This design was run with a modified .lib file in place of the original IHP SG13G2 PDK's. Gate delays, capacitances and power were changed (see the excerpt below), so these are not the results of the original IHP SG13G2. The PDK's .lef, .gds and wire RC files are unchanged.

`config.mk`:
```
export PLATFORM = ihp-sg13g2
export DESIGN_NAME = fixed_point_divider
export DESIGN_NICKNAME = d
export VERILOG_FILES = /design/src/rtl/fixed_point_divider_pkg.sv /design/src/rtl/fixed_point_divider_div_step.sv /design/src/rtl/fixed_point_divider.sv
export SDC_FILE = /design/constraint.sdc
export NUM_CORES = 1
export LEC_CHECK = 0
export ABC_AREA = 1
export BUFFER_PORTS_ARGS = -buffer_cell sg13g2_buf_4
export CELL_PAD_IN_SITES_DETAIL_PLACEMENT = 0
export CELL_PAD_IN_SITES_GLOBAL_PLACEMENT = 1
export CORE_UTILIZATION = 47
export CTS_CLUSTER_SIZE = 7
export DETAILED_ROUTE_END_ITERATION = 10
export GPL_TIMING_DRIVEN = 1
export LIB_FILES = /design/modified/sg13g2_stdcell_typ_1p20V_25C.lib
export PLACE_DENSITY = 0.9
export SETUP_SLACK_MARGIN = 0.2
export SYNTH_ARGS = -nofsm -noshare
export SYNTH_HDL_FRONTEND = slang
export SYNTH_SLANG_ARGS = --single-unit
```
`constraint.sdc`:
```
create_clock -name clk_i -period 5.2 [get_ports clk_i]
set_input_delay 0.52 -clock clk_i [delete_from_list [all_inputs] [get_ports clk_i]]
set_output_delay 0.52 -clock clk_i [all_outputs]
set_load 0.02 [all_outputs]
```
`src/rtl/fixed_point_divider_pkg.sv`:
```
// Shared fixed-point definitions for the perceptron datapath: Q format widths,
// divider state encoding and sign/magnitude field helpers.
package fixed_point_pkg;

  localparam int unsigned Q_M    = 16;
  localparam int unsigned Q_N    = 16;
  localparam int unsigned W      = Q_M + Q_N;
  localparam int unsigned N      = Q_M + 2 * Q_N;
  localparam int unsigned DATA_W = 1 + W;

  typedef enum logic [1:0] {
    IDLE,
    DIV,
    DONE
  } div_state_t;

  function automatic logic fx_sign(input logic [DATA_W-1:0] x);
    return x[DATA_W-1];
  endfunction

  function automatic logic [W-1:0] fx_mag(input logic [DATA_W-1:0] x);
    return x[W-1:0];
  endfunction

endpackage

```
`src/rtl/fixed_point_divider_div_step.sv`:
```
// One radix-2 restoring division step: shift in the next dividend bit and
// subtract the divisor when it fits.
module div_step #(
  parameter int unsigned MW = 32
) (
  input  logic [MW:0]   i_rem,
  input  logic          i_bit,
  input  logic [MW-1:0] i_div,
  output logic [MW:0]   o_rem,
  output logic          o_qbit
);

  logic [MW+1:0] w_shift;
  logic [MW:0]   w_diff;

  always_comb begin
    w_shift = {i_rem, i_bit};
    // Difference only matters when shift >= div, where it is below div and fits MW+1 bits.
    w_diff  = w_shift[MW:0] - {1'b0, i_div};
    o_qbit  = (w_shift >= {2'b00, i_div});
    o_rem   = o_qbit ? w_diff : w_shift[MW:0];
  end

endmodule

```
`src/rtl/fixed_point_divider.sv`:
```
// Sequential sign-magnitude fixed-point divider y = a / b, one quotient bit
// per clock, with start/ready and one-cycle valid pulse.
module fixed_point_divider
  import fixed_point_pkg::*;
#(
  parameter int unsigned sign = 1,
  parameter int unsigned q_m  = Q_M,
  parameter int unsigned q_n  = Q_N
) (
  input  logic                    clk_i,
  input  logic                    rst_ni,
  input  logic                    start_i,
  input  logic [sign+q_m+q_n-1:0] a_in,
  input  logic [sign+q_m+q_n-1:0] b_in,
  output logic                    ready_o,
  output logic                    valid_o,
  output logic [sign+q_m+q_n-1:0] y_out,
  output logic                    div_by_zero_o,
  output logic                    overflow_o
);

  localparam int unsigned DW = sign + q_m + q_n;
  localparam int unsigned MW = q_m + q_n;
  localparam int unsigned NI = q_m + 2 * q_n;
  localparam int unsigned CW = $clog2(NI);

  div_state_t    r_state, w_state_nxt;
  logic [NI-1:0] r_dvd, r_q, w_q_fin;
  logic [MW-1:0] r_div, w_mag;
  logic [MW:0]   r_rem, w_rem_nxt;
  logic [CW-1:0] r_cnt;
  logic          r_sign, w_qbit, w_ovf;
  logic [DW-1:0] r_y;
  logic          r_valid, r_dz, r_ovf;

  div_step #(.MW(MW)) u_step (
    .i_rem  (r_rem),
    .i_bit  (r_dvd[r_cnt]),
    .i_div  (r_div),
    .o_rem  (w_rem_nxt),
    .o_qbit (w_qbit)
  );

  // Quotient bits arrive MSB first, so a left shift places bit k at Q[k].
  assign w_q_fin = {r_q[NI-2:0], w_qbit};
  assign w_ovf   = |w_q_fin[NI-1:MW];
  assign w_mag   = w_ovf ? '1 : w_q_fin[MW-1:0];

  always_ff @(posedge clk_i or negedge rst_ni) begin
    if (!rst_ni) r_state <= IDLE;
    else         r_state <= w_state_nxt;
  end

  // A zero divisor passes through DIV for one cycle so valid_o lands after edge 1.
  always_comb begin
    w_state_nxt = r_state;
    unique case (r_state)
      IDLE:    if (start_i) w_state_nxt = DIV;
      DIV:     if (r_div == '0 || r_cnt == '0) w_state_nxt = DONE;
      DONE:    w_state_nxt = IDLE;
      default: w_state_nxt = IDLE;
    endcase
  end

  always_ff @(posedge clk_i or negedge rst_ni) begin
    if (!rst_ni) begin
      r_dvd   <= '0;
      r_q     <= '0;
      r_div   <= '0;
      r_rem   <= '0;
      r_cnt   <= '0;
      r_sign  <= 1'b0;
      r_y     <= '0;
      r_valid <= 1'b0;
      r_dz    <= 1'b0;
      r_ovf   <= 1'b0;
    end else begin
      r_valid <= 1'b0;
      case (r_state)
        IDLE: begin
          if (start_i) begin
            r_dvd  <= {a_in[MW-1:0], {q_n{1'b0}}};
            r_div  <= b_in[MW-1:0];
            r_sign <= a_in[DW-1] ^ b_in[DW-1];
            r_cnt  <= CW'(NI - 1);
            r_rem  <= '0;
            r_q    <= '0;
          end
        end
        DIV: begin
          if (r_div == '0) begin
            r_y     <= {r_sign, {MW{1'b1}}};
            r_dz    <= 1'b1;
            r_ovf   <= 1'b1;
            r_valid <= 1'b1;
          end else begin
            r_rem <= w_rem_nxt;
            r_q   <= w_q_fin;
            if (r_cnt == '0) begin
              r_y     <= {r_sign & (|w_mag), w_mag};
              r_dz    <= 1'b0;
              r_ovf   <= w_ovf;
              r_valid <= 1'b1;
            end else begin
              r_cnt <= r_cnt - CW'(1);
            end
          end
        end
        default: ;
      endcase
    end
  end

  assign ready_o       = (r_state == IDLE);
  assign valid_o       = r_valid;
  assign y_out         = r_y;
  assign div_by_zero_o = r_dz;
  assign overflow_o    = r_ovf;

endmodule

```
`ihp-sg13g2_excerpts/config.mk`:
```
# Some lines of ihp-sg13g2/config.mk
# A value set with ?= is a default, which the design's own settings replace.
export DONT_USE_CELLS += \
sg13g2_lgcp_1 \
sg13g2_sighold \
sg13g2_slgcp_1 \
sg13g2_dfrbp_2
export CORE_MARGIN ?= 17.5
export PLACE_DENSITY ?= 0.65
export MIN_ROUTING_LAYER    ?= Metal2
export MAX_ROUTING_LAYER    ?= Metal5
```
`ihp-sg13g2_excerpts/tech.lef`:
```
# Some lines of ihp-sg13g2/lef/sg13g2_tech.lef
LAYER Metal2
  TYPE ROUTING ;
  DIRECTION VERTICAL ;
  PITCH 0.48 ;
  WIDTH 0.20 ;
END Metal2
LAYER Metal3
  TYPE ROUTING ;
  DIRECTION HORIZONTAL ;
  PITCH 0.42 ;
  WIDTH 0.20 ;
END Metal3
LAYER Metal4
  TYPE ROUTING ;
  DIRECTION VERTICAL ;
  PITCH 0.48 ;
  WIDTH 0.20 ;
END Metal4
LAYER Metal5
  TYPE ROUTING ;
  DIRECTION HORIZONTAL ;
  PITCH 0.42 ;
  WIDTH 0.20 ;
END Metal5
# Some lines of ihp-sg13g2/lef/sg13g2_stdcell.lef
SITE CoreSite
  CLASS CORE ;
  SIZE 0.48 BY 3.78 ;
END CoreSite
```
`ihp-sg13g2_excerpts/setRC.tcl`:
```
# Some lines of ihp-sg13g2/setRC.tcl
# kohm/um and pF/um, for estimates until the routed wires are extracted.
set_layer_rc -layer Metal2 -resistance 2.53519E-03 -capacitance 1.69121E-04
set_layer_rc -layer Metal3 -resistance 1.54329E-03 -capacitance 1.82832E-04
set_layer_rc -layer Metal4 -resistance 6.31424E-04 -capacitance 1.66454E-04
set_layer_rc -layer Metal5 -resistance 6.84051E-04 -capacitance 8.57431E-05
set_wire_rc -signal -resistance 2.07259E-03 -capacitance 1.73072E-04
set_wire_rc -clock -resistance 2.48603E-03 -capacitance 1.44812E-04
```
`ihp-sg13g2_excerpts/modified/cells.lib`:
```
/* modified .lib: these are not the original PDK's values */
/* An excerpt, not the whole library; the values are the modified ones that the flow read. It holds,
   for a selection of cell families, the type with the most total area after synthesis (run 1). It
   also covers part of the worst setup path after layout (run 1). Some of that path's arcs have
   their delay table, with only the index points near the path's slews and loads. The other tables
   are samples, cut to their first index points. Other cells, attributes and tables are omitted. */
/* /design/modified/sg13g2_stdcell_typ_1p20V_25C.lib (modified) */
library (sg13g2_stdcell_typ_1p20V_25C) {
  delay_model : table_lookup;
  capacitive_load_unit (1,pf);
  leakage_power_unit : "1pW";
  time_unit : "1ns";
  voltage_unit : "1V";
  input_threshold_pct_fall : 50;
  input_threshold_pct_rise : 50;
  nom_voltage : 1.2;
  output_threshold_pct_fall : 50;
  output_threshold_pct_rise : 50;
  slew_lower_threshold_pct_fall : 20;
  slew_lower_threshold_pct_rise : 20;
  slew_upper_threshold_pct_fall : 80;
  slew_upper_threshold_pct_rise : 80;
  power_lut_template (POWER_7x7ds1) {
    variable_1 : input_transition_time;
    variable_2 : total_output_net_capacitance;
  }
  lu_table_template (TIMING_DELAY_7x7ds1) {
    variable_1 : input_net_transition;
    variable_2 : total_output_net_capacitance;
  }
  power_lut_template (passive_POWER_7x1ds1) {
    variable_1 : input_transition_time;
  }
  cell (sg13g2_a21oi_1) {
    area : 9.072;
    cell_leakage_power : 44.646;
    pin (Y) {
      direction : "output";
      function : "!((A1*A2)+B1)";
      timing () {
        related_pin : "A1";
        timing_sense : negative_unate;
        timing_type : combinational;
        cell_rise (TIMING_DELAY_7x7ds1) {
          index_1 ("0.0186, 0.0966, 0.174");
          index_2 ("0.001, 0.0234, 0.039");
          values ( \
            "0.0811546, 0.309156, 0.464913", \
            "0.125681, 0.36531, 0.521801", \
            "0.150054, 0.412522, 0.571004" \
          );
        }
      }
    }
    pin (A1) {
      direction : "input";
      capacitance : 0.00343587;
    }
    pin (A2) {
      direction : "input";
      capacitance : 0.00347642;
    }
    pin (B1) {
      direction : "input";
      capacitance : 0.00328125;
    }
  }
  cell (sg13g2_and3_1) {
    area : 12.7008;
    cell_leakage_power : 63.0647;
    pin (X) {
      direction : "output";
      function : "(A*B*C)";
      timing () {
        related_pin : "A";
        timing_sense : positive_unate;
        timing_type : combinational;
        cell_rise (TIMING_DELAY_7x7ds1) {
          index_1 ("0.0186, 0.0966");
          index_2 ("0.001, 0.0234");
          values ( \
            "0.137548, 0.253227", \
            "0.186201, 0.302662" \
          );
        }
      }
    }
    pin (A) {
      direction : "input";
      capacitance : 0.00276393;
    }
    pin (B) {
      direction : "input";
      capacitance : 0.00274071;
    }
    pin (C) {
      direction : "input";
      capacitance : 0.0027495;
    }
  }
  cell (sg13g2_buf_1) {
    area : 7.2576;
    cell_leakage_power : 87.1504;
    pin (X) {
      direction : "output";
      function : "A";
    }
    pin (A) {
      direction : "input";
      capacitance : 0.00258026;
    }
  }
  cell (sg13g2_buf_2) {
    area : 9.072;
    pin (X) {
      direction : "output";
      function : "A";
      timing () {
        related_pin : "A";
        timing_sense : positive_unate;
        timing_type : combinational;
        cell_rise (TIMING_DELAY_7x7ds1) {
          index_1 ("0.0186, 0.0966");
          index_2 ("0.0468, 0.078, 0.1296");
          values ( \
            "0.15018, 0.202261, 0.287882", \
            "0.19602, 0.248044, 0.333606" \
          );
        }
      }
    }
    pin (A) {
      direction : "input";
      capacitance : 0.00298596;
    }
  }
  cell (sg13g2_dfrbpq_1) {
    area : 48.9888;
    cell_leakage_power : 357.361;
    pin (Q) {
      direction : "output";
      function : "IQ";
      timing () {
        related_pin : "CLK";
        timing_sense : non_unate;
        timing_type : rising_edge;
        cell_rise (TIMING_DELAY_7x7ds1) {
          index_1 ("0.0186, 0.0966");
          index_2 ("0.0648, 0.108");
          values ( \
            "0.609503, 0.825874", \
            "0.678109, 0.894623" \
          );
        }
      }
    }
    pin (CLK) {
      direction : "input";
      capacitance : 0.00362828;
      internal_power () {
        rise_power (passive_POWER_7x1ds1) {
          index_1 ("0.0186, 0.0966, 0.174");
          values ( \
            "0.0210994, 0.0203616, 0.020412" \
          );
        }
      }
    }
    pin (D) {
      direction : "input";
      capacitance : 0.0018597;
    }
    pin (RESET_B) {
      direction : "input";
      capacitance : 0.00666352;
    }
    ff (IQ,IQN) {
      clear : "RESET_B'";
      clocked_on : "CLK";
      next_state : "D";
    }
  }
  cell (sg13g2_inv_1) {
    area : 5.4432;
    cell_leakage_power : 45.9923;
    pin (Y) {
      direction : "output";
      function : "!(A)";
      internal_power () {
        related_pin : "A";
        rise_power (POWER_7x7ds1) {
          index_1 ("0.0186, 0.0966");
          index_2 ("0.001, 0.0234");
          values ( \
            "0.0015791, 0.00203063", \
            "0.00157864, 0.00177928" \
          );
        }
      }
    }
    pin (A) {
      direction : "input";
      capacitance : 0.00352696;
    }
  }
  cell (sg13g2_inv_16) {
    area : 34.4736;
    pin (Y) {
      direction : "output";
      function : "!(A)";
      timing () {
        related_pin : "A";
        timing_sense : negative_unate;
        timing_type : combinational;
        cell_fall (TIMING_DELAY_7x7ds1) {
          index_1 ("0.174, 0.3294");
          index_2 ("0.001, 0.3744, 0.624");
          values ( \
            "0.0721432, 0.26233, 0.337627", \
            "0.0891815, 0.348588, 0.445677" \
          );
        }
      }
    }
    pin (A) {
      direction : "input";
      capacitance : 0.0535549;
    }
  }
  cell (sg13g2_mux2_1) {
    area : 18.144;
    cell_leakage_power : 137.95;
    pin (X) {
      direction : "output";
      function : "(!S*A0)+(S*A1)";
      timing () {
        related_pin : "A0";
        timing_sense : positive_unate;
        timing_type : combinational;
        cell_rise (TIMING_DELAY_7x7ds1) {
          index_1 ("0.0186, 0.0966, 0.174");
          index_2 ("0.001, 0.0234, 0.039");
          values ( \
            "0.099536, 0.188509, 0.244435", \
            "0.144279, 0.233672, 0.289719", \
            "0.174726, 0.265244, 0.321472" \
          );
        }
      }
    }
    pin (A0) {
      direction : "input";
      capacitance : 0.00294738;
    }
    pin (A1) {
      direction : "input";
      capacitance : 0.00305769;
    }
    pin (S) {
      direction : "input";
      capacitance : 0.00535333;
    }
  }
  cell (sg13g2_nand2_1) {
    area : 7.2576;
    cell_leakage_power : 51.1847;
    pin (Y) {
      direction : "output";
      function : "!(A*B)";
      internal_power () {
        related_pin : "B";
        rise_power (POWER_7x7ds1) {
          index_1 ("0.0186, 0.0966");
          index_2 ("0.001, 0.0234");
          values ( \
            "0.00308822, 0.0033218", \
            "0.00284671, 0.00310629" \
          );
        }
      }
    }
    pin (A) {
      direction : "input";
      capacitance : 0.00300137;
    }
    pin (B) {
      direction : "input";
      capacitance : 0.00309724;
    }
  }
  cell (sg13g2_nand2_2) {
    area : 10.8864;
    pin (Y) {
      direction : "output";
      function : "!(A*B)";
      timing () {
        related_pin : "A";
        timing_sense : negative_unate;
        timing_type : combinational;
        cell_rise (TIMING_DELAY_7x7ds1) {
          index_1 ("0.0186, 0.0966, 0.174, 0.3294");
          index_2 ("0.001, 0.0468, 0.078");
          values ( \
            "0.0267827, 0.113568, 0.170386", \
            "0.0510532, 0.169451, 0.228241", \
            "0.0627802, 0.213482, 0.27923", \
            "0.0768392, 0.282107, 0.364929" \
          );
        }
      }
    }
    pin (A) {
      direction : "input";
      capacitance : 0.00581528;
    }
    pin (B) {
      direction : "input";
      capacitance : 0.00594166;
    }
  }
  cell (sg13g2_nor2_1) {
    area : 7.2576;
    cell_leakage_power : 48.9249;
    pin (Y) {
      direction : "output";
      function : "!(A+B)";
    }
    pin (A) {
      direction : "input";
      capacitance : 0.00437858;
    }
    pin (B) {
      direction : "input";
      capacitance : 0.00420345;
    }
  }
  cell (sg13g2_nor2b_1) {
    area : 9.072;
    pin (Y) {
      direction : "output";
      function : "!(A+!B_N)";
      timing () {
        related_pin : "B_N";
        timing_sense : positive_unate;
        timing_type : combinational;
        cell_fall (TIMING_DELAY_7x7ds1) {
          index_1 ("0.0186, 0.0966");
          index_2 ("0.001, 0.0234, 0.039");
          values ( \
            "0.0713037, 0.136632, 0.178977", \
            "0.111712, 0.178469, 0.220908" \
          );
        }
      }
    }
    pin (A) {
      direction : "input";
      capacitance : 0.00420981;
    }
    pin (B_N) {
      direction : "input";
      capacitance : 0.00326294;
    }
  }
  cell (sg13g2_o21ai_1) {
    area : 9.072;
    cell_leakage_power : 72.1848;
    pin (Y) {
      direction : "output";
      function : "!((A1+A2)*B1)";
      timing () {
        related_pin : "A1";
        timing_sense : negative_unate;
        timing_type : combinational;
        cell_rise (TIMING_DELAY_7x7ds1) {
          index_1 ("0.0186, 0.0966");
          index_2 ("0.001, 0.0234, 0.039");
          values ( \
            "0.12633, 0.422655, 0.62556", \
            "0.180208, 0.4839, 0.68734" \
          );
        }
      }
    }
    pin (A1) {
      direction : "input";
      capacitance : 0.00424815;
    }
    pin (A2) {
      direction : "input";
      capacitance : 0.00420916;
    }
    pin (B1) {
      direction : "input";
      capacitance : 0.00404413;
    }
  }
  cell (sg13g2_xnor2_1) {
    area : 14.5152;
    cell_leakage_power : 146.075;
    pin (Y) {
      direction : "output";
      function : "!(A^B)";
      timing () {
        related_pin : "A";
        timing_sense : non_unate;
        timing_type : combinational;
        cell_rise (TIMING_DELAY_7x7ds1) {
          index_1 ("0.0186, 0.0966, 0.174");
          index_2 ("0.001, 0.0234");
          values ( \
            "0.0957371, 0.32809", \
            "0.144211, 0.384706", \
            "0.174323, 0.433606" \
          );
        }
      }
    }
    pin (A) {
      direction : "input";
      capacitance : 0.00809538;
    }
    pin (B) {
      direction : "input";
      capacitance : 0.00732717;
    }
  }
}
```
The following results are with the modified .lib, not the original.
After elaboration in Yosys (flattened, before gate mapping)

Cells that the tools add are included.

Add/subtract/negate cells: 2
Multiply operators: 0
Div/mod/pow operators: 0
$lt $le $gt $ge: 2
Equal/unequal tests: 5
Shifts and indexed selects: 0
Multiplexer cells: 26
Bitwise gates (word level): 2
Reduce and logical (&&, ||, !) cells: 13

Operators by type and width:

| cell                                                       | number |
|---|---|
| 2-to-1 mux 33 bit                                          | 5 |
| 2-to-1 mux 47 bit                                          | 2 |
| case mux 47 bit (2 select lines)                           | 1 |
| case mux 33 bit (2 select lines)                           | 1 |
| greater-or-equal comparator 34 x 32 -> 1 bit               | 1 |
| subtractor 33 x 32 -> 33 bit                               | 1 |
| zero test 32 bit                                           | 1 |
| 2-to-1 mux 32 bit                                          | 1 |
| OR reduction 32 bit                                        | 1 |
| 2-to-1 mux 6 bit                                           | 3 |
| OR reduction 16 bit                                        | 1 |
| case mux 6 bit (2 select lines)                            | 1 |
| 2-to-1 mux 1 bit                                           | 8 |
| != test 2 bit, second input constant                       | 4 |
| less-than comparator 6 x 7 -> 1 bit, second input constant | 1 |
| binary-select mux 1 bit (select 6 bit)                     | 1 |
| zero test 6 bit                                            | 1 |
| AND reduction 2 bit                                        | 3 |
| subtractor 6 x 1 -> 6 bit, second input constant           | 1 |
| 2-to-1 mux 2 bit                                           | 2 |
| case mux 2 bit (2 select lines)                            | 1 |
| AND reduction 4 bit                                        | 1 |
| nonzero test 2 bit                                         | 2 |
| AND reduction 3 bit                                        | 1 |
| 5 further kinds                                            | 5 |

Bits in registers: 189
Latch bits: 0
Bits in writable memories: 0
ROM bits: 0
Bits of input ports: 69
Word-level logic and storage cells: 61
Memories: 0

Depth between registers and ports, before layout

Gate-level depths: netlist (run 1).

Depth after elaboration: 8
Mapped depth: 37
Mapped depth without buffers: 35

Cells and area by module

From an unflattened synthesis (run 1), not the netlist that was laid out.

Cells, all modules: 1251
Area, all modules: 19403.2 sq um

Modules (own cells, without submodules):

| module              | instances | cells each | area an instance (sq um) | seq. area each (sq um) |
|---|---|---|---|---|
| fixed_point_divider | 1         | 867        | 15859.7                  | 9258.9 |
| div_step            | 1         | 384        | 3543.5                   | 0.0 |

Worst setup path before layout (run 1)

OpenSTA, ideal clock, no wires.

Kind: reg-to-reg
From: register r_cnt[2]
To: register r_rem[17]
Data arrival time: 3522 ps
Path slack: 1452 ps
Cell stages (with the launch flop): 37
Path buffers: 4
Cells stage by stage: dfrbpq_1 -> buf_16 -> buf_8 -> nand2b_1 -> nand3_1 -> nor2b_1 -> nand2_1 -> nand3_1 -> nand3_1 -> nand2_2 -> nand2_2 -> nand2_2 -> nand2_2 -> nand2_2 -> nand2_2 -> nand2_2 -> nand2_2 -> nand2_2 -> nand2_2 -> nand3_1 -> nand2_2 -> nand2_2 -> nand2_2 -> nand2_2 -> nand2_2 -> nand2_2 -> nand2_2 -> nand2_2 -> nand2_2 -> nand2_2 -> nand2_2 -> buf_8 -> inv_16 -> buf_8 -> nand2_1 -> nand3_1 -> nand2_1

Word-level cells in the longest chain between the ends: 6
Elaborated cells between the ends (all ways): 7

RTL lines:

| element                                                                                      | RTL line                                                               | RTL |
|---|---|---|
| from (decl)                                                                                  | fixed_point_divider.sv:31                                              | `logic [CW-1:0] r_cnt;` |
| from (signal assigned)                                                                       | fixed_point_divider.sv:85                                              | `r_cnt <= CW'(NI - 1);` |
| from (signal assigned)                                                                       | fixed_point_divider.sv:105                                             | `r_cnt <= r_cnt - CW'(1);` |
| binary-select mux 1 bit (select 6 bit) (*)                                                   | fixed_point_divider.sv:38                                              | `.i_bit (r_dvd[r_cnt]),` |
| 2-to-1 mux 1 bit (implied by the code) (*)                                                   | fixed_point_divider.sv:38                                              |  |
| subtractor 33 x 32 -> 33 bit or greater-or-equal comparator 34 x 32 -> 1 bit (tied branches) | fixed_point_divider_div_step.sv:19, fixed_point_divider_div_step.sv:20 |  |
| 2-to-1 mux 33 bit (*)                                                                        | fixed_point_divider_div_step.sv:21                                     | `o_rem = o_qbit ? w_diff : w_shift[MW:0];` |
| 2-to-1 mux 33 bit (*)                                                                        | fixed_point_divider.sv:91                                              | `if (r_div == '0) begin` |
| case mux 33 bit (2 select lines) (*)                                                         | fixed_point_divider.sv:79                                              | `case (r_state)` |
| to (signal assigned)                                                                         | fixed_point_divider.sv:97                                              | `r_rem <= w_rem_nxt;` |
| to (decl)                                                                                    | fixed_point_divider.sv:30                                              | `logic [MW:0] r_rem, w_rem_nxt;` |

Mark *: on every way between the ends. The rest lies on a longest branch, timed or not. The select of a mux whose other input is x is not followed.
A chain may end at the register's enable or synchronous reset.

Worst setup path in the final report (run 1)

From: register r_cnt[0]
To: register r_rem[13]

The elaborated chain is that of the path after synthesis.

The excerpt's cells in the synthesized netlist (run 1)

Cells by type:

| cell type        | number | total area (sq um) |
|---|---|---|
| dfrbpq_1         | 189    | 9258.9 |
| nand2_1          | 259    | 1879.7 |
| inv_1            | 208    | 1132.2 |
| nor2_1           | 148    | 1074.1 |
| a21oi_1          | 70     | 635.0 |
| mux2_1           | 33     | 598.8 |
| o21ai_1          | 58     | 526.2 |
| nand2_2          | 30     | 326.6 |
| xnor2_1          | 18     | 261.3 |
| buf_1            | 33     | 239.5 |
| nor2b_1          | 20     | 181.4 |
| inv_16           | 1      | 34.5 |
| and3_1           | 1      | 12.7 |
| other types (17) | 202    | 2246.8 |
| all cells        | 1270   | 18407.6 |

Slew, load and delay along the final worst setup path (run 1)

With extracted wires. A load is pins plus wire; the timer also models wire resistance, so a delay can differ from the table's value at that load.

Kind: reg-to-reg
Clock arrival at the launching flip-flop: 0.4851 ns

Arc by arc:

| cell type       | pins   | edge in and out | wire delay to the input (ns) | slew at the input (ns) | fanout | output load (pF) | arc delay (ns) |
|---|---|---|---|---|---|---|---|
| dfrbpq_1        | CLK->Q | rise->rise      | 0.0000                       | 0.0362                 | 6      | 0.0683           | 0.6411 |
| inv_8           | A->Y   | rise->fall      | 0.0023                       | 0.5067                 | 8      | 0.0534           | 0.1835 |
| nor2_2          | B->Y   | fall->rise      | 0.0010                       | 0.1493                 | 4      | 0.0194           | 0.1642 |
| nand3_1         | C->Y   | rise->fall      | 0.0002                       | 0.1467                 | 1      | 0.0048           | 0.1561 |
| nor2b_1         | B_N->Y | fall->fall      | 0.0000                       | 0.0937                 | 1      | 0.0035           | 0.1176 |
| nand2_1         | B->Y   | fall->rise      | 0.0000                       | 0.0368                 | 1      | 0.0036           | 0.0531 |
| nand3_1         | B->Y   | rise->fall      | 0.0000                       | 0.0522                 | 2      | 0.0102           | 0.1591 |
| nand3_1         | A->Y   | fall->rise      | 0.0001                       | 0.1425                 | 2      | 0.0167           | 0.1618 |
| nand2_2         | A->Y   | rise->fall      | 0.0002                       | 0.1323                 | 2      | 0.0106           | 0.1071 |
| nand2_2         | A->Y   | fall->rise      | 0.0001                       | 0.0974                 | 2      | 0.0154           | 0.0885 |
| nand2_2         | A->Y   | rise->fall      | 0.0001                       | 0.0796                 | 1      | 0.0075           | 0.0795 |
| nand2_2         | A->Y   | fall->rise      | 0.0001                       | 0.0578                 | 2      | 0.0173           | 0.0754 |
| [12 not listed] | -      | -               | -                            | -                      | -      | -                | - |
| nand2_2         | A->Y   | rise->fall      | 0.0003                       | 0.0967                 | 1      | 0.0066           | 0.0832 |
| nand2_2         | A->Y   | fall->rise      | 0.0000                       | 0.0590                 | 2      | 0.0161           | 0.0733 |
| nand2_2         | A->Y   | rise->fall      | 0.0002                       | 0.0885                 | 2      | 0.0107           | 0.0938 |
| nand2_2         | A->Y   | fall->rise      | 0.0001                       | 0.0700                 | 3      | 0.0157           | 0.0773 |
| nand2_2         | A->Y   | rise->fall      | 0.0001                       | 0.0942                 | 1      | 0.0072           | 0.0841 |
| nand2_2         | A->Y   | fall->rise      | 0.0001                       | 0.0601                 | 3      | 0.0159           | 0.0734 |
| buf_2           | A->X   | rise->rise      | 0.0001                       | 0.0687                 | 7      | 0.0813           | 0.2364 |
| inv_16          | A->Y   | rise->fall      | 0.0011                       | 0.2037                 | 8      | 0.0503           | 0.1021 |
| buf_1           | A->X   | fall->fall      | 0.0006                       | 0.0728                 | 8      | 0.0411           | 0.2032 |
| nand2_1         | A->Y   | fall->rise      | 0.0002                       | 0.1573                 | 1      | 0.0064           | 0.1009 |
| nand3_1         | A->Y   | rise->fall      | 0.0001                       | 0.0779                 | 1      | 0.0053           | 0.1197 |
| nand2_1         | A->Y   | fall->rise      | 0.0001                       | 0.1106                 | 1      | 0.0040           | 0.0755 |

Data arrival time: 4.8116 ns
Required time: 5.4650 ns
Path slack: 0.6534 ns

The following results are with the modified .lib, not the original.
==> results of run 1 <==
-- cell type report --
type	count	area, um^2
multi-input cells	821	7368
repair buffers	196	2192
clock inverters	3	16.33
fillers	2080	16470
flip-flops and latches	189	9261
clock buffers	49	1504
inverters	213	1217
-- per-stage QoR --
step	power (mW)	hold slack, ps
CTS	11.19	266.5
global route	11.65	229.4
finish	11.17	297.1
floorplan	8.684	486.1
detailed placement	9.382	512.3
global placement	9.328	504.6
-- cells in the mapped netlist, drive strengths merged, types with 2 or more instances --
library cell    n  share of area (%)
nand2         289                 12
nand4          13               0.77
a22oi          34                2.0
dfrbpq        189                 50
xnor2          18                1.4
nand2b         37                2.1
nor4           10               0.59
inv           213                6.6
mux2           33                3.3
xor2            6               0.47
buf            47                3.1
nand3          72                3.5
o21ai          58                2.9
a21oi          70                3.4
nor3            6               0.30
nor2b          20               0.99
a221oi          2               0.16
nor2          150                6.0
-- kinds of logic (layout without fill, tap and decap cells) --
logic type                count (synthesis)  in the layout  synth area share (%)
AOI/OAI and AO/OA                       165            165                 8.539
xor gates and xnor gates                 24             24                 1.893
buffers and inverters                   260            461                 9.679
DFF                                     189            189                 50.30
muxes                                    33             33                 3.253
and+or+nand+nor                         599            599                 26.34
-- power by group through the flow --
stage          clock network, mW  registers, mW  logic, mW
2_1_floorplan                  0           5.95       2.74
3_3_place_gp                   0           5.99       3.34
3_5_place_dp                   0           6.00       3.39
4_1_cts                     1.84           5.96       3.39
5_1_grt                     1.91           6.01       3.74
6_report                    1.83           5.96       3.39
-- worst max path at each step --
stage                                    start  slack [ps]                    end  cells past startpoint
after CTS                 r_cnt[2]$_DFFE_PN0P_         460  r_rem[13]$_DFFE_PN0P_                     37
after global placement    r_cnt[2]$_DFFE_PN0P_         670  r_rem[18]$_DFFE_PN0P_                     37
after detailed placement  r_cnt[2]$_DFFE_PN0P_         460  r_rem[13]$_DFFE_PN0P_                     37
after floorplan           r_cnt[2]$_DFFE_PN0P_        1450  r_rem[17]$_DFFE_PN0P_                     36
after global routing      r_cnt[0]$_DFFE_PN0P_         230  r_rem[14]$_DFFE_PN0P_                     36
final                     r_cnt[0]$_DFFE_PN0P_         650  r_rem[13]$_DFFE_PN0P_                     35
-- routing by layer --
layer   vias up  wire length (um)
Metal1     4539                 -
Metal2     3766             17750
Metal3       86             15630
Metal4        0               548
Metal5        -                 0
-- state kept, by name, indices dropped and copies added (netlist names) --
signal	count
r_div	32
y_out	33
overflow_o	1
r_sign	1
r_state	2
r_dvd	32
div_by_zero_o	1
r_q	47
valid_o	1
r_rem	33
r_cnt	6
-- timing repair --
item,in CTS,in global routing
setup endpoints to repair,0,30
hold buffers,0,0
resized for setup,0,4
==> impl_metrics.env, run 1 <==
export IMPL_status="finished, violations left"
export IMPL_violations="fanout limit"
export IMPL_r2r_cells=35
export IMPL_ys_seq_elements=189
export IMPL_crit_arrival_ps=4810
export IMPL_cts_tree="done"
export IMPL_h_tree_depth=5
export IMPL_synthFlopType="dfrbpq_1"
export IMPL_rsz0062_at_grt="no"
export IMPL_grt_util_all_layers_pct=8.350
export IMPL_finalHoldViolCount=0
export IMPL_tap_cells=0
export IMPL_dr_pass1_iters=5
export IMPL_vdd_drop_max_uv=20580
export IMPL_powerDensity_nw_per_um2=518.0
export IMPL_routedWlPerCell_um=23.06
export IMPL_fin_area_um2=21560
export IMPL_cpMostUsedCell="nand2_2"
export IMPL_cp_slowest_cell="dfrbpq_1"
export IMPL_hold_depth=2
export IMPL_startpoint_type="flip-flop"
export IMPL_via_count=8391
export IMPL_grt_overflow_total=0
export IMPL_fin_util_pct=56.69
export IMPL_seq_area_frac_synth_pct=50.30
export IMPL_power_switching_mw=2.559
export IMPL_root_buffer="buf_8"
export IMPL_place_ws_ps=457.6
export IMPL_p_seq_share_pct=53.3
export IMPL_internal_power_mw=8.608
export IMPL_hold_end="r_dvd[26]$_DFFE_PN0P_"
export IMPL_grt_pass1_vias=8908
export IMPL_coreArea_um2=38030
export IMPL_cts_sinks=189
export IMPL_final_common_cell="nand2_1"
export IMPL_path_buf_inv=4
export IMPL_clkPwrFrac_pct=16.3
export IMPL_fin_tns_setup_ps=0
export IMPL_tightestPinTransition_ps=506.7
export IMPL_grt_pass1_wl_mm=54.49
export IMPL_drc=0
export IMPL_hold_start="a_in[10]"
export IMPL_drv_fanout=1
export IMPL_path_delay_family="simple AND/OR/NAND/NOR gates"
export IMPL_placed_cell_area_um2=20030
export IMPL_antenna_cells=0
export IMPL_areaGrowthSynthToFinish_pct=17.11
export IMPL_worstPathRequired_ps=5460
export IMPL_ys_types=30
export IMPL_fmax_ghz=0.2199
export IMPL_rrSetupSlack_ps=650
export IMPL_cts_setup_buffers=0
export IMPL_reg2reg_from="r_cnt[0]$_DFFE_PN0P_"
export IMPL_total_leakage_power_nw=563.1
export IMPL_fin_worst_skew_ps=19.94
export IMPL_portBuffers=105
export IMPL_worstSkewPairLatency_ps=490
export IMPL_clkTransAtPathRegs_ps=40
export IMPL_cts_buffers=49
export IMPL_grtUsagemetal3_pct=13.97
export IMPL_stdcell_count=1471
export IMPL_drtIter0Drc=350
export IMPL_r2r_end="r_rem[13]$_DFFE_PN0P_"
export IMPL_layout_common_cells="nand2_1 (259), inv_1 (211), dfrbpq_1 (188), nor2_1 (148), buf_4 (105)"
export IMPL_dp_cells=1419
export IMPL_antenna_found_initial=0
export IMPL_start_util_pct=48.40
export IMPL_netSwitchingFraction_pct=22.92
export IMPL_critPathMaxFanout=8
export IMPL_slew_headroom_pct=79.79
export IMPL_yosysWarningCount=1
export IMPL_max_stage_delay_ps=640
export IMPL_grt_max_degree=17
export IMPL_drt_total_wl_mm=33.93
export IMPL_die_x_um=232.9
export IMPL_drive_above_1_share_pct=13.94
export IMPL_place_gp_congestion=0.5190
export IMPL_fin_crit_ps=4547
export IMPL_die_h_um=232.9
export IMPL_worstSetupPathType="flip-flop to flip-flop"
export IMPL_io_pins=106
export IMPL_critPathCaptureType="flip-flop"
export IMPL_top_usage_layer="Metal2"
export IMPL_syn_cell_area_um2=18410
export IMPL_num_rows=51
export IMPL_slew_violations=0
export IMPL_final_setup_viol_count=0
export IMPL_use_metal2_pct=20.01
export IMPL_via_per_inst=5.704
export IMPL_worst_slack_ps=653.4
export IMPL_comb_power_share_pct=30.3
export IMPL_avgSynthCellArea_um2=14.50
export IMPL_globalRoutemetal4Util_pct=0
export IMPL_post_dp_hpwl_mm=27.04
export IMPL_ant_nets=0
export IMPL_synthCells=1270
export IMPL_fin_crit_sh_pct=87.43
export IMPL_finalNetCount=1539
export IMPL_cts_max_path_buffers=3
export IMPL_hold_path_class="input pin to flip-flop"
export IMPL_maxCapViolCount=0
export IMPL_syn_nets=1339
export IMPL_die_area_um2=54250
Power figures use the tool's default switching activity.
==> inputs of run 2 (changes only) <==
Clock period 5.2 ns to 4.8 ns, I/O delays scaled along.
The following results are with the modified .lib, not the original.
==> run 2 against run 1 <==
The run still ends with fanout limit unresolved. Clock skew is 13 ps lower. Die area is the same. Worst setup slack worse by 45 ps. Total power increased by 9.5%. Global-route usage is 0.26 points higher. Final cell count rose by 0.88%. Routed wire length up 2.8%. Count of clock-buffer cells in the layout is the same. Highest routed layer unchanged.
==> impl_metrics.env, run 2 (synthesis results as in run 1) <==
export IMPL_hold_buffers=0
export IMPL_slew_violations=0
export IMPL_startpoint_type="flip-flop"
export IMPL_h_tree_depth=5
export IMPL_drt_total_wl_mm=34.87
export IMPL_fin_crit_sh_pct=87.33
export IMPL_finalHoldViolCount=0
export IMPL_die_h_um=232.9
export IMPL_tap_cells=0
export IMPL_fmax_ghz=0.2385
export IMPL_drive_above_1_share_pct=14.49
export IMPL_worstSetupPathType="flip-flop to flip-flop"
export IMPL_antenna_found_initial=0
export IMPL_cts_buffers=49
export IMPL_io_pins=106
export IMPL_dr_wl_metal4_um=607
export IMPL_worst_slack_ps=608.0
export IMPL_dr_pass1_iters=5
export IMPL_coreArea_um2=38030
export IMPL_reg2reg_from="r_cnt[0]$_DFFE_PN0P_"
export IMPL_metal2_length_mm=18.52
export IMPL_portBuffers=105
export IMPL_place_gp_congestion=0.5204
export IMPL_grt_overflow_total=0
export IMPL_final_setup_viol_count=0
export IMPL_crit_arrival_ps=4400
export IMPL_finalNetCount=1552
export IMPL_cp_startpoint="r_cnt[0]$_DFFE_PN0P_"
export IMPL_via_per_inst=5.745
export IMPL_cts_max_path_buffers=3
export IMPL_final_common_cell="nand2_1"
export IMPL_via_count=8526
export IMPL_drv_fanout=1
export IMPL_hold_start="a_in[15]"
export IMPL_drc=0
export IMPL_total_leakage_power_nw=556.5
export IMPL_layout_common_cells="nand2_1 (259), inv_1 (211), dfrbpq_1 (187), nor2_1 (148), buf_4 (109)"
export IMPL_r2r_cells=35
export IMPL_post_dp_hpwl_mm=27.35
export IMPL_status="finished, violations left"
export IMPL_cts_tree="done"
export IMPL_hold_depth=2
export IMPL_slew_headroom_pct=83.47
export IMPL_die_x_um=232.9
export IMPL_grt_util_all_layers_pct=8.611
export IMPL_fin_tns_setup_ps=0
export IMPL_max_stage_delay_ps=490
export IMPL_antenna_cells=0
export IMPL_hold_path_class="input pin to flip-flop"
export IMPL_critPathCaptureType="flip-flop"
export IMPL_num_rows=51
export IMPL_violations="fanout limit"
export IMPL_ant_nets=0
export IMPL_cpMostUsedCell="nand2_2"
export IMPL_clkTransAtPathRegs_ps=40
export IMPL_root_buffer="buf_8"
export IMPL_vdd_drop_max_uv=9409
export IMPL_grt_max_degree=17
export IMPL_start_util_pct=48.40
export IMPL_maxCapViolCount=0
export IMPL_cts_sinks=189
export IMPL_place_ws_ps=186.9
export IMPL_areaGrowthSynthToFinish_pct=18.08
export IMPL_worstPathRequired_ps=5010
export IMPL_critPathMaxFanout=8
export IMPL_p_total_mw=12.23
export IMPL_largest_register_ffs=47
export IMPL_grt_pass1_vias=8965
export IMPL_tightestPinTransition_ps=414.5
export IMPL_routedWlPerCell_um=23.50
export IMPL_fin_crit_ps=4192
export IMPL_powerDensity_nw_per_um2=562.4
export IMPL_grt_pass1_wl_mm=56.02
export IMPL_max_flop_register="r_q"
export IMPL_drtIter0Drc=334
export IMPL_die_area_um2=54250
export IMPL_rsz0062_at_grt="no"
export IMPL_worstSkewPairLatency_ps=480
export IMPL_fin_worst_skew_ps=7.239
export IMPL_cp_slowest_cell="dfrbpq_2"
export IMPL_wl_metal3_mm=15.74
run 2: cell types whose count changed in the layout (fill, tap and decap cells not counted), sizes merged:
| cell | previous run | this run |
|---|---|---|
| buf | 245 | 258 |
run 2: layout make-up:
| cell class | instances | area, um^2 |
|---|---|---|
| Timing Repair Buffer | 209 | 2368 |
| Inverter | 213 | 1217 |
| Multi-Input combinational cell | 821 | 7368 |
| Sequential cell | 189 | 9263 |
| Fill cell | 2116 | 16300 |
| Clock inverter | 3 | 16.33 |
| Clock buffer | 49 | 1504 |
run 2: report_power, final:
group / internal [mW] / total, mW / switching (mW)
logic: 1.88 / 3.78 / 1.90
clock network: 1.42 / 1.99 / 0.573
registers: 6.11 / 6.45 / 0.347
run 2: per-stage QoR:
step                      hold WS (ps)  std cells  utilization (%)  instance area, um^2
final                            261.0       1484            57.15                21740
after global routing             217.0       1484            57.15                21740
after CTS                        227.9       1476            56.81                21600
after detailed placement         506.5       1424            52.80                20080
after global placement           503.7       1424            52.80                20080
after floorplan                  486.1       1270                -                18410
run 2: path summary, 6_finish.rpt:
check	to	slack, ps
min reg2reg	r_rem[7]$_DFFE_PN0P_	530
max reg2reg	r_q[0]$_DFFE_PN0P_	610
max	r_q[0]$_DFFE_PN0P_	610
max in group asynchronous	r_rem[22]$_DFFE_PN0P_	3030
min in group asynchronous	y_out[17]$_DFFE_PN0P_	540
min	r_dvd[31]$_DFFE_PN0P_	260
run 2: worst max-delay path, delay by kind of cell, from the launching register on:
family / cells / cell delay, ps
compound gates: 1 / 70
buf+inv: 4 / 550
flops: 1 / 490
simple gates: 30 / 2800
run 2: what timing repair did:
item	in CTS	in global routing
gates resized for setup	1	9
endpoints found under the setup margin	20	36
pin swaps	0	2
hold endpoints to repair	0	0
setup buffers	0	8
run 2: routing by layer:
layer   GRT usage (%)  part of all wire, %  vias to the layer above
Metal5              0                    0                        -
Metal4        0.07212                  1.7                        0
Metal3          14.15                   45                      111
Metal2          20.90                   53                     3839
Metal1              -                    -                     4576
==> inputs of run 3 (changes only) <==
Clock period 4.8 ns to 4.35 ns, I/O delays scaled along.
The following results are with the modified .lib, not the original.
==> run 3 against run 2 <==
The run still ends with fanout limit unresolved. Highest routed layer unchanged. Hold slack lost 43 ps. Die area is the same. Total power grew 14%. Critical path depth grew 2. Sequential share of layout area shrank 1.1 points. Global-route usage is essentially flat. Sequential cell count is the same.
==> impl_metrics.env, run 3 (synthesis results as in run 1) <==
export IMPL_worst_slack_ps=284.8
export IMPL_fin_crit_sh_pct=93.45
export IMPL_via_per_inst=5.750
export IMPL_placed_cell_area_um2=20140
export IMPL_status="finished, violations left"
export IMPL_worstSetupPathType="flip-flop to flip-flop"
export IMPL_antenna_found_initial=0
export IMPL_use_metal2_pct=20.93
export IMPL_fin_area_um2=22290
export IMPL_die_area_um2=54250
export IMPL_max_stage_delay_ps=470
export IMPL_multi_input_area_um2=7435
export IMPL_cts_buffers=49
export IMPL_startpoint_type="flip-flop"
export IMPL_grtUsagemetal3_pct=14.20
export IMPL_drtIter0Drc=417
export IMPL_worstPathRequired_ps=4610
export IMPL_post_dp_hpwl_mm=27.93
export IMPL_slew_violations=0
export IMPL_max_flop_register="r_q"
export IMPL_final_setup_viol_count=0
export IMPL_drt_total_wl_mm=35.86
export IMPL_finalNetCount=1605
export IMPL_hold_path_class="input pin to flip-flop"
export IMPL_maxCapViolCount=0
export IMPL_portBuffers=105
export IMPL_place_ws_ps=-85.58
export IMPL_final_common_cell="nand2_1"
export IMPL_fin_crit_ps=4065
export IMPL_via_count=8838
export IMPL_grt_util_all_layers_pct=8.620
export IMPL_largest_register_ffs=47
export IMPL_root_buffer="buf_8"
export IMPL_dr_pass1_iters=4
export IMPL_routedWlPerCell_um=23.33
export IMPL_h_tree_depth=5
export IMPL_top_usage_layer="Metal2"
export IMPL_slew_headroom_pct=81.81
export IMPL_powerDensity_nw_per_um2=624.1
export IMPL_layout_common_cells="nand2_1 (244), inv_1 (211), dfrbpq_1 (187), nor2_1 (146), buf_1 (141)"
export IMPL_antenna_cells=0
export IMPL_critPathCaptureType="flip-flop"
export IMPL_fin_tns_setup_ps=0
export IMPL_ant_nets=0
export IMPL_place_gp_congestion=0.5232
export IMPL_grt_max_degree=17
export IMPL_vdd_drop_max_uv=18540
export IMPL_io_pins=106
export IMPL_cpMostUsedCell="buf_1"
export IMPL_die_x_um=232.9
export IMPL_tap_cells=0
export IMPL_seq_area_um2=9263
export IMPL_finalHoldViolCount=0
export IMPL_cp_slowest_cell="dfrbpq_2"
export IMPL_total_leakage_power_nw=552.6
export IMPL_clkTransAtPathRegs_ps=40
export IMPL_cts_sinks=189
export IMPL_worstSkewPairLatency_ps=480
export IMPL_num_rows=51
export IMPL_drc=0
export IMPL_cts_tree="done"
export IMPL_grt_pass1_wl_mm=56.25
export IMPL_cts_max_path_buffers=3
export IMPL_crit_arrival_ps=4320
export IMPL_fmax_ghz=0.2460
export IMPL_drive_above_1_share_pct=15.35
export IMPL_grt_pass1_vias=9036
export IMPL_violations="fanout limit"
export IMPL_coreArea_um2=38030
export IMPL_tightestPinTransition_ps=456.1
export IMPL_drv_fanout=1
export IMPL_areaGrowthSynthToFinish_pct=21.10
export IMPL_rsz0062_at_grt="yes"
export IMPL_start_util_pct=48.40
export IMPL_critPathMaxFanout=5
export IMPL_die_h_um=232.9
export IMPL_grt_overflow_total=0
export IMPL_fin_worst_skew_ps=9.126
export IMPL_fillers=2042
export IMPL_globalRoutemetal4Util_pct=0.008013
## run 3: cell count changes in the layout (fill, tap and decap cells not counted), sizes merged
cell,change
buf,+53
## run 3: timing repair
action	4_1_cts	5_1_grt
endpoints found under the setup margin	36	36
setup buffers	1	52
hold buffers	0	0
resized for setup	5	44
pin swaps	1	22
## run 3: per-stage QoR
stage / hold WS (ps) / util (%) / total power, mW / cells
CTS: 185.0 / 57.02 / 13.46 / 1485
detailed placement: 507.2 / 52.96 / 11.28 / 1432
floorplan: 486.1 / - / 10.38 / 1270
finish: 218.3 / 58.62 / 13.91 / 1537
global route: 174.7 / 58.62 / 14.52 / 1537
global placement: 505.3 / 52.96 / 11.20 / 1432
## run 3: path summary, 6_finish.rpt
check / startpoint / endpoint / slack [ps] / depth (start not counted)
min: a_in[7] / r_dvd[23]$_DFFE_PN0P_ / 220 / 2
max in group asynchronous: rst_ni / y_out[29]$_DFFE_PN0P_ / 2690 / 5
max reg2reg: r_cnt[2]$_DFFE_PN0P_ / r_rem[8]$_DFFE_PN0P_ / 280 / 37
min in group asynchronous: rst_ni / r_q[4]$_DFFE_PN0P_ / 290 / 1
max: r_cnt[2]$_DFFE_PN0P_ / r_rem[8]$_DFFE_PN0P_ / 280 / 37
min reg2reg: r_rem[3]$_DFFE_PN0P_ / r_rem[3]$_DFFE_PN0P_ / 530 / 2
## run 3: critical path: cells and delay by family, from the launching register on
| family | cells | cell delay, ps |
|---|---|---|
| xor gates and xnor gates | 1 | 240 |
| buffers and inverters | 18 | 1590 |
| DFF | 1 | 470 |
| and+or+nand+nor | 18 | 1530 |
## run 3: report_power, final
part / internal (mW) / switching (mW)
Clock: 1.56 / 0.623
Sequential: 6.74 / 0.379
Combinational: 2.38 / 2.24
## run 3: routing by layer
layer,routed length [um],share of wire (%)
Metal2,18700,52
Metal5,0,0
Metal3,15990,45
Metal4,1165,3.2
## run 3: cell type report
cell class / instances / area share [%]
clock inverter: 3 / 0.07325
sequential: 189 / 41.55
multi-input combinational: 821 / 33.35
timing repair buffer: 262 / 12.82
inverter: 213 / 5.461
clock buffer: 49 / 6.747
